$ cat src/rtl/demux_stream.sv
// Registered 1-to-2 stream demultiplexer: routes each accepted input word to
// channel A or B (explicit select or automatic alternation), with per-channel counters.
module demux_stream #(
  parameter int WIDTH = 2,
  parameter int CNT_W = 8
) (
  input  logic             clk,
  input  logic             rst_n,
  input  logic [WIDTH-1:0] din,
  input  logic             in_valid,
  output logic             in_ready,
  input  logic             s,
  input  logic             auto,
  input  logic             clr,
  output logic [WIDTH-1:0] q_a,
  output logic             valid_a,
  input  logic             ready_a,
  output logic [WIDTH-1:0] q_b,
  output logic             valid_b,
  input  logic             ready_b,
  output logic [CNT_W-1:0] cnt_a,
  output logic [CNT_W-1:0] cnt_b
);

  logic [WIDTH-1:0] r_q_a, r_q_b;
  logic             r_valid_a, r_valid_b;
  logic [CNT_W-1:0] r_cnt_a, r_cnt_b;
  logic             r_turn;

  logic w_dst, w_free_a, w_free_b, w_accept, w_acc_a, w_acc_b;

  always_comb begin
    w_dst    = auto ? r_turn : s;
    w_free_a = !r_valid_a || ready_a;
    w_free_b = !r_valid_b || ready_b;
    // Readiness depends only on the destination slot, never on in_valid
    in_ready = w_dst ? w_free_b : w_free_a;
    w_accept = in_valid && in_ready;
    w_acc_a  = w_accept && !w_dst;
    w_acc_b  = w_accept && w_dst;
  end

  always_ff @(posedge clk or negedge rst_n) begin
    if (!rst_n) begin
      r_q_a     <= '0;
      r_valid_a <= 1'b0;
    end else if (w_acc_a) begin
      r_q_a     <= din;
      r_valid_a <= 1'b1;
    end else if (ready_a) begin
      r_valid_a <= 1'b0;
    end
  end

  always_ff @(posedge clk or negedge rst_n) begin
    if (!rst_n) begin
      r_q_b     <= '0;
      r_valid_b <= 1'b0;
    end else if (w_acc_b) begin
      r_q_b     <= din;
      r_valid_b <= 1'b1;
    end else if (ready_b) begin
      r_valid_b <= 1'b0;
    end
  end

  // clr wins over a same-edge increment or toggle; the data path ignores clr
  always_ff @(posedge clk or negedge rst_n) begin
    if (!rst_n) begin
      r_cnt_a <= '0;
      r_cnt_b <= '0;
      r_turn  <= 1'b0;
    end else if (clr) begin
      r_cnt_a <= '0;
      r_cnt_b <= '0;
      r_turn  <= 1'b0;
    end else begin
      if (w_acc_a)          r_cnt_a <= r_cnt_a + 1'b1;
      if (w_acc_b)          r_cnt_b <= r_cnt_b + 1'b1;
      if (w_accept && auto) r_turn  <= ~r_turn;
    end
  end

  assign q_a     = r_q_a;
  assign valid_a = r_valid_a;
  assign q_b     = r_q_b;
  assign valid_b = r_valid_b;
  assign cnt_a   = r_cnt_a;
  assign cnt_b   = r_cnt_b;

endmodule

$ cat config.mk
export PLATFORM = asap7
export DESIGN_NAME = demux_stream
export DESIGN_NICKNAME = d
export VERILOG_FILES = /design/src/rtl/demux_stream.sv
export SDC_FILE = /design/constraint.sdc
export NUM_CORES = 1
export LEC_CHECK = 0
export ABC_AREA = 1
export BUFFER_PORTS_ARGS = -buffer_cell BUFx2_ASAP7_75t_R
export CORE_MARGIN = 0.5
export CORE_UTILIZATION = 60
export CORNER = BC
export DETAILED_ROUTE_END_ITERATION = 8
export PLACE_DENSITY = 0.95
export SETUP_SLACK_MARGIN = 2.0
export SYNTH_ARGS = -nofsm -noshare
export SYNTH_HDL_FRONTEND = slang
export SYNTH_SLANG_ARGS = --single-unit
$ cat constraint.sdc
# times in ps, capacitances in fF
create_clock -name clk -period 480 [get_ports clk]
set_input_delay 48 -clock clk [delete_from_list [all_inputs] [get_ports clk]]
set_output_delay 48 -clock clk [all_outputs]
set_load 5 [all_outputs]
== Word-level counts from Yosys, hierarchy flattened ==
Cells that the tools add are included.

* Flip-flop bits (word level): 23
* Input port bits: 10
* Output and inout port bits: 23
* Logic and storage cells: 36

* Add/sub/neg operators: 2
* Multiplexer cells: 12
* Bitwise operators: 1
* Reductions and logical operators: 14

{| class="wikitable"
|+ Operators by type and width
! kind !! count
|-
| 2-to-1 mux 8 bit || 4
|-
| adder 8 x 1 -> 8 bit (second input constant) || 2
|-
| nonzero test 2 bit || 5
|-
| 2-to-1 mux 1 bit || 8
|-
| logical AND 1 bit || 4
|-
| logical NOT 1 bit || 3
|-
| logical OR 1 bit || 2
|-
| inverter 1 bit || 1
|}

== Depth between registers and ports, before layout ==
Gate-level depths: netlist of run 1.

* Depth after elaboration: 7
* Depth in mapped cells: 7
* Depth with buffers taken out: 7

== Worst setup path before layout of run 1 ==
OpenSTA, ideal clock, no wires.

* Kind: flip-flop to output port
* From: reg r_valid_a (netlist: valid_a)
* To: out in_ready
* Arrival time: 116.7 ps
* Data required time: 432.0 ps
* Slack: 315.3 ps
* Stages on the path, launching flop included: 5
* Buffers on the path: 0
* Path through: DFFASRHQNx1 > INVx4 > NAND2x2 > OAI21x1 > NAND2x1

* Cells in the longest elaborated chain, start to end: 3

{| class="wikitable"
|+ Ends and longest elaborated chain
! item !! line !! text
|-
| start, declared || 26 || <nowiki>logic r_valid_a, r_valid_b;</nowiki>
|-
| start signal, assigned || 46 || <nowiki>r_valid_a <= 1'b0;</nowiki>
|-
| start signal, assigned || 49 || <nowiki>r_valid_a <= 1'b1;</nowiki>
|-
| start signal, assigned || 51 || <nowiki>r_valid_a <= 1'b0;</nowiki>
|-
| logical NOT 1 bit || 34 || <nowiki>w_free_a = !r_valid_a || ready_a;</nowiki>
|-
| logical OR 1 bit || 34 ||
|-
| 2-to-1 mux 1 bit || 37 || <nowiki>in_ready = w_dst ? w_free_b : w_free_a;</nowiki>
|-
| end, declared || 11 || <nowiki>output logic in_ready,</nowiki>
|}

No other way between the ends.

== Final worst setup path of run 1 ==
* From: reg r_turn
* To: out in_ready

* Cells in the longest elaborated chain, start to end: 2

{| class="wikitable"
|+ Ends and longest elaborated chain
! item !! line !! text
|-
| start, declared || 28 || <nowiki>logic r_turn;</nowiki>
|-
| start signal, assigned || 80 || <nowiki>if (w_accept && auto) r_turn <= ~r_turn;</nowiki>
|-
| 2-to-1 mux 1 bit || 33 || <nowiki>w_dst = auto ? r_turn : s;</nowiki>
|-
| 2-to-1 mux 1 bit || 37 ||
|}

No other way between the ends.

==> reports/qor.txt, run 1 <==
Ys async rst share: 100%
Worst setup EP type: output pin
1st-pass router iterations: 2
CTS HTree Levels: 1
Final ANT Viol Nets: 0
Post-Synthesis Cells: 168
Status: completed
Final nets: 233
CP Class: flop to output pin
Max incr delay on CP: 56 ps
PostCTS Resize Cnt: 0
Hold buffers post-CTS: 0
Worst skew pair latency: 36 ps
Finished Layout Cells: 266
PortBufs: 32
Core area: 35.3 µm²
Routed wire length: 352 µm
Number of remaining DRC errors: 0
Yosys reg bits: 23
Total track usage: 9.90%
Tmin final: 219 ps
Top_reg_cell synth: DFFASRHQNx1
Postcts setup bufs: 0
Largest net degree at the start of global routing: 24
Slew HR: 76.8%
Total negative slack: 0 ps
Leading area contributor after synthesis: DFFASRHQNx1
Worst R2R End: cnt_b[2]
Clk slew on worst S/H paths: 27 ps
Yosys top cell area share: 40.4%
Reg2reg start: r_turn
RSZ-0062 raised after global routing: no
DIE HEIGHT: 7.00 µm
Die X: 7.00 µm
Crit start category: flop
Final cycle utilization of the critical path: 45.6%
Hold Crit Class: input pin to async pin
# setup viols final: 0
Crit Path Max Fanout: 5
Root Buffer: BUFx2
Clk_skew: 2.87 ps
CP delay by family, top: flip-flops
Critical-path top delay cell: DFFASRHQNx1
TritonCTS buffer count: 3
Commonest cells after routing, fill and taps aside: BUFx2, INVx1, NOR2x1, DFFASRHQNx1, TIEHIx1
Mapped Area: 21.6 µm²
Path depth of the worst reg2reg path: 6
Design Power: 0.000147 W
Max clock buf depth: 2
# IOs: 33
Layout area overhead: 20.9%
Vias per inst: 5.67
Slew of the pin with the lowest slew margin: 74.1 ps
FMAX: 4570 MHz
Crit path from: r_turn
Warnings from Yosys: 1
First-pass GRT wire length: 602 µm
TritonCTS clock tree: done
Inst Count DP: 262
Routability cong.: 0.486
Worst EP arrival: 171 ps
Dominant cells by area after synthesis: DFFASRHQNx1, NOR2x1, NAND2x1
# rows: 22
Worst EP required: 432 ps
Unique cell type count in the Yosys netlist: 26
Buf+Inv Stages, Crit Path: 1
Final Max Tran Viols: 0
Maximum vdd drop: 0.00238 V
Cell Pwr Density: 5630 mW/mm²
Mean Syn Cell Area: 0.128 µm²
Share of post-route cells with drive strength above 1: 23.9%
Max-cap violations: 0
Initial Utilization: 61.2%
DRT iter0 DRCs: 63
Static leakage: 11.5 nW
Ant diodes: 0
Final hold vios: 0
Post-synthesis sequential area ratio: 40.4%
Wirelength per Cell: 1.32 µm
Reg-to-reg slack, setup: 277 ps
Routed via count: 1508
Final core occ: 73.9%
Vias in the first global route: 1462
Hpwl dp: 288 µm
Critical-path cell list: AND2x2 -> OAI21x1 -> NAND2x1 -> BUFx2
Total grt overflow: 0
Die area: 48.9 µm²
Commonest non-fill, non-tap cell in the layout: BUFx2
CTS sink cnt: 23
## metrics by stage
stage,area (µm²),setup slack [ps],hold WS [ps]
finish,26.1,261,17.4
global route,26.1,255,17.7
CTS,26.1,261,18.9
detailed placement,25.8,262,44.3
global placement,25.8,267,43.0
floorplan,22.5,315,31.1
## power breakdown
group	total [W]	internal [W]	switching, W	leakage, nW
Combinational	0.0000522	0.0000180	0.0000342	8.86
Clock	0.0000323	0.0000112	0.0000211	0.174
Sequential	0.0000625	0.0000556	0.00000682	2.43
Total	0.000147	0.0000848	0.0000621	11.5
## how the worst max path moves through the flow
| stage | endpoint | slack, ps | depth (start not counted) |
|---|---|---|---|
| 2_1_floorplan | in_ready | 315 | 4 |
| 3_3_place_gp | cnt_b[2] | 267 | 8 |
| 3_5_place_dp | cnt_b[2] | 262 | 8 |
| 4_1_cts | in_ready | 261 | 4 |
| 5_1_grt | in_ready | 255 | 4 |
| 6_report | in_ready | 261 | 4 |
## sequential cells by signal, summed over array words and instances (netlist names)
name     count
valid_b      1
r_turn       1
q_a          2
cnt_b        8
q_b          2
cnt_a        8
valid_a      1
## cell families (layout without fill, tap and decap cells)
family,Yosys count,count (layout),share of synthesized area (%)
other,1,23,0.203
DFF,23,23,40.4
and+or+nand+nor,66,66,29.5
xor gates and xnor gates,2,2,1.49
buffers and inverters,38,70,9.05
AOI/OAI and AO/OA,38,38,19.4
## layout make-up
cell class,count,area [µm²]
multi-input cells,106,10.9
fillers,185,9.20
flip-flops and latches,23,8.72
repair buffers,32,2.33
inverters,34,1.59
well taps,44,1.28
tie cells,23,1.01
clock buffers,4,0.292
## synth_stat cells, types with 2 or more instances
library cell  instances
AOI21x1              11
OAI22x1               2
BUFx2                 3
DFFASRHQNx1          23
OR4x1                 3
NOR2x1               25
XOR2x2                2
OAI21x1              10
AND2x2                3
AND3x1                5
NAND2x1              20
INVx1                30
OA21x2                2
INVx2                 2
NOR2x2                2
AO21x1               11
OR2x2                 2
NAND3x1               4
## worst reg2reg max path, stage by stage (launching register included)
cell	delay, ps
DFFASRHQNx1	56
NOR2x1	16
OAI21x1	23
NOR2x1	39
INVx1	36
OA21x2	27
NOR2x2	7
## metal layers
metal | wire length, µm | global-route usage [%] | up-vias
M1 | - | - | 606
M2 | 127 | 20.8 | 777
M3 | 177 | 20.9 | 99
M4 | 27 | 1.79 | 26
M5 | 20 | 5.08 | 0
M6 | 0 | 0 | 0
M7 | 0 | 0 | -
(Power assumes the default switching activity.)
==> run 2, diff against run 1 <==
- ABC_AREA: 1 -> 0
- CORE_UTILIZATION: 60 -> 49
- PLACE_DENSITY: 0.95 -> 0.87
- clock period: 480 -> 200 ps (I/O delays scaled with it)
==> run 2 against run 1 <==
- combinational power up 90%
- non-clock buffer count grew 9
- total power grew 110%
- core utilization fell by 8.5 points
- wire length down 11%
- clock skew grew 0.27 ps
- highest routed layer unchanged
==> reports/qor.txt, run 2 <==
Status: completed
Clk_skew: 3.14 ps (+0.275 ps)
Post-synthesis sequential area ratio: 47.7% (+7.3 points)
Postcts setup bufs: 0 (unchanged)
Commonest cells after routing, fill and taps aside: BUFx2, INVx1, DFFASRHQNx1, TIEHIx1, OAI21x1
Largest net degree at the start of global routing: 24 (unchanged)
Max-cap violations: 0 (unchanged)
DRT iter0 DRCs: 47 (-25%)
Layout area overhead: 28.6%
Psw: 0.000122 W (+97%)
Maximum vdd drop: 0.00389 V (+64%)
Final nets: 206 (-12%)
Crit start category: flop
Hold depth: 3
Critical-path top delay cell: DFFASRHQNx1
RSZ-0062 raised after global routing: no
Leading cell types by count after synthesis: INVx1, DFFASRHQNx1, OAI21x1
FMAX: 5240 MHz
Slew of the pin with the lowest slew margin: 78.5 ps (+4.40 ps)
TritonCTS clock tree: done
Seq pwr share: 42.0% (-0.5 points)
Core area: 35.9 µm² (+1.8%)
# setup viols final: 0 (unchanged)
Clk slew on worst S/H paths: 31 ps (+4 ps)
CP Class: flop to output pin
Hpwl dp: 237 µm (-18%)
# IOs: 33 (unchanged)
Worst EP arrival: 171 ps (about the same)
Dominant cells by area after synthesis: DFFASRHQNx1, INVx1, OAI21x1
First-pass GRT wire length: 528 µm (-12%)
Static leakage: 11.5 nW (+0.38%)
Final core occ: 65.5% (-8.5 points)
Slew HR: 75.5% (-1.4 points)
CTS sink cnt: 23 (unchanged)
Hold Crit Class: input pin to flop
Yosys reg bits: 23 (unchanged)
Wirelength per Cell: 1.31 µm (-1.0%)
CTS HTree Levels: 1 (unchanged)
Final ANT Viol Nets: 0 (unchanged)
Clock share of power: 26.1% (+4.1 points)
Number of remaining DRC errors: 0 (unchanged)
Total grt overflow: 0 (unchanged)
Ant diodes: 0 (unchanged)
1st-pass router iterations: 4 (+2)
Mean Syn Cell Area: 0.139 µm² (+7.8%)
Final cycle utilization of the critical path: 95.4%
Routed via count: 1372 (-9.0%)
Top_reg_cell synth: DFFASRHQNx1
Root Buffer: BUFx2
# rows: 22 (unchanged)
DIE HEIGHT: 7.11 µm (+1.6%)
Die X: 7.11 µm (+1.6%)
Mapped Area: 18.3 µm² (-15%)
Vias per inst: 5.74 (+1.3%)
Commonest non-fill, non-tap cell in the layout: BUFx2
Warnings from Yosys: 1 (unchanged)
Unique cell type count in the Yosys netlist: 27 (+3.8%)
Path depth of the worst reg2reg path: 5 (-1)
Inst Count DP: 228 (-13%)
Final Max Tran Viols: 0 (unchanged)
Critical-path cell list: INVx2 -> AND2x4 -> NOR2x1 -> NAND2x1 -> OA21x2 -> BUFx3
Total track usage: 8.41% (-1.5 points)
Final hold vios: 0 (unchanged)
Crit Path Max Fanout: 6 (+1)
Switching Fraction: 39.3% (-2.9 points)
Worst setup EP type: output pin
Leading area contributor after synthesis: DFFASRHQNx1
Tmin final: 191 ps
Yosys top cell area share: 47.7% (+7.3 points)
Vias in the first global route: 1289 (-12%)
Share of post-route cells with drive strength above 1: 39.5% (+16 points)
Fillers: 182 (-1.6%)
Internal power: 0.000189 W (+120%)
PortBufs: 32 (unchanged)
Routed wire length: 313 µm (-11%)
Total negative slack: 0 ps (unchanged)
Post-Synthesis Cells: 132 (-21%)
Comb pwr share: 31.9% (-3.6 points)
Initial Utilization: 50.9% (-10 points)
Max incr delay on CP: 50 ps (-7 ps)
Worst skew pair latency: 36 ps (about the same)
Die area: 50.5 µm² (+3.2%)
Finished Layout Cells: 239 (-10%)
Ys async rst share: 100% (unchanged)
Worst EP required: 180 ps (-252 ps)
Cell Pwr Density: 13200 mW/mm² (+130%)
TritonCTS buffer count: 3 (unchanged)
Routability cong.: 0.491 (+0.88%)
Most frequent cell after synthesis: INVx1
Max clock buf depth: 2 (unchanged)
## run 2: cells by family (layout without fill, tap and decap cells)
kind of cell | after synthesis | after routing | share of synthesized area, %
buf+inv | 31 | 72 | 8.45
xor+xnor | 3 | 3 | 2.63
flops | 23 | 23 | 47.7
compound gates | 26 | 26 | 15.4
simple gates | 48 | 48 | 25.6
other cells | 1 | 23 | 0.239
## run 2: layout make-up
class	count	area (µm²)	share of cell area [%]
tap	44	1.28	5.46
inverter	27	1.20	5.08
tie	23	1.01	4.28
multi-input combinational	77	7.98	33.9
sequential	23	8.72	37.1
clock inverter	1	0.0875	0.372
timing repair buffer	41	3.03	12.9
clock buffer	3	0.219	0.930
## run 2: per-stage QoR
step	hold WS [ps]	instance area (µm²)	total power (W)	setup WS, ps
2_1_floorplan	3.10	19.2	0.000205	29.7
3_3_place_gp	32.0	22.7	0.000229	20.6
3_5_place_dp	31.9	22.7	0.000230	18.9
4_1_cts	4.13	23.5	0.000311	4.40
5_1_grt	3.90	23.5	0.000321	3.27
6_report	4.25	23.5	0.000311	9.20
## run 2: worst max-delay path: cells and delay by family, from the launching register on
kind	cells	cell delay, ps
flip-flops	1	50
AND/OR/NAND/NOR	3	40
AO/OA/AOI/OAI	1	16
buffers and inverters	2	27
## run 2: power by group through the flow
stage	sequential, W	combinational (W)	clock [W]
after floorplan	0.000133	0.0000720	0
after global placement	0.000134	0.0000945	0
after CTS	0.000131	0.0000989	0.0000818
final	0.000131	0.0000992	0.0000812
after detailed placement	0.000134	0.0000957	0
after global routing	0.000131	0.000103	0.0000859
## run 2: routing by layer
| layer | share of wire (%) | global-route usage, % | wire length, µm |
|---|---|---|---|
| M7 | 0 | 0 | 0 |
| M6 | 0 | 0 | 0 |
| M5 | 4.5 | 3.77 | 14 |
| M4 | 6.1 | 1.94 | 19 |
| M3 | 50 | 17.0 | 158 |
| M2 | 39 | 18.6 | 121 |
## run 2: final timing paths
path	from	to	slack (ps)
worst max-delay path	r_turn	in_ready	9
worst max register to register	valid_a	cnt_a[1]	15
worst min register to register	r_turn	r_turn	50
max in group asynchronous	rst_n	cnt_b[3]	147
worst min-delay path	clr	cnt_b[2]	4
min in group asynchronous	rst_n	cnt_b[5]	9
## run 2: repair_timing
action	4_1_cts	5_1_grt
setup endpoints to repair	0	1
hold buffers	7	0
endpoints found under the hold margin	29	0
gates resized for setup	0	2
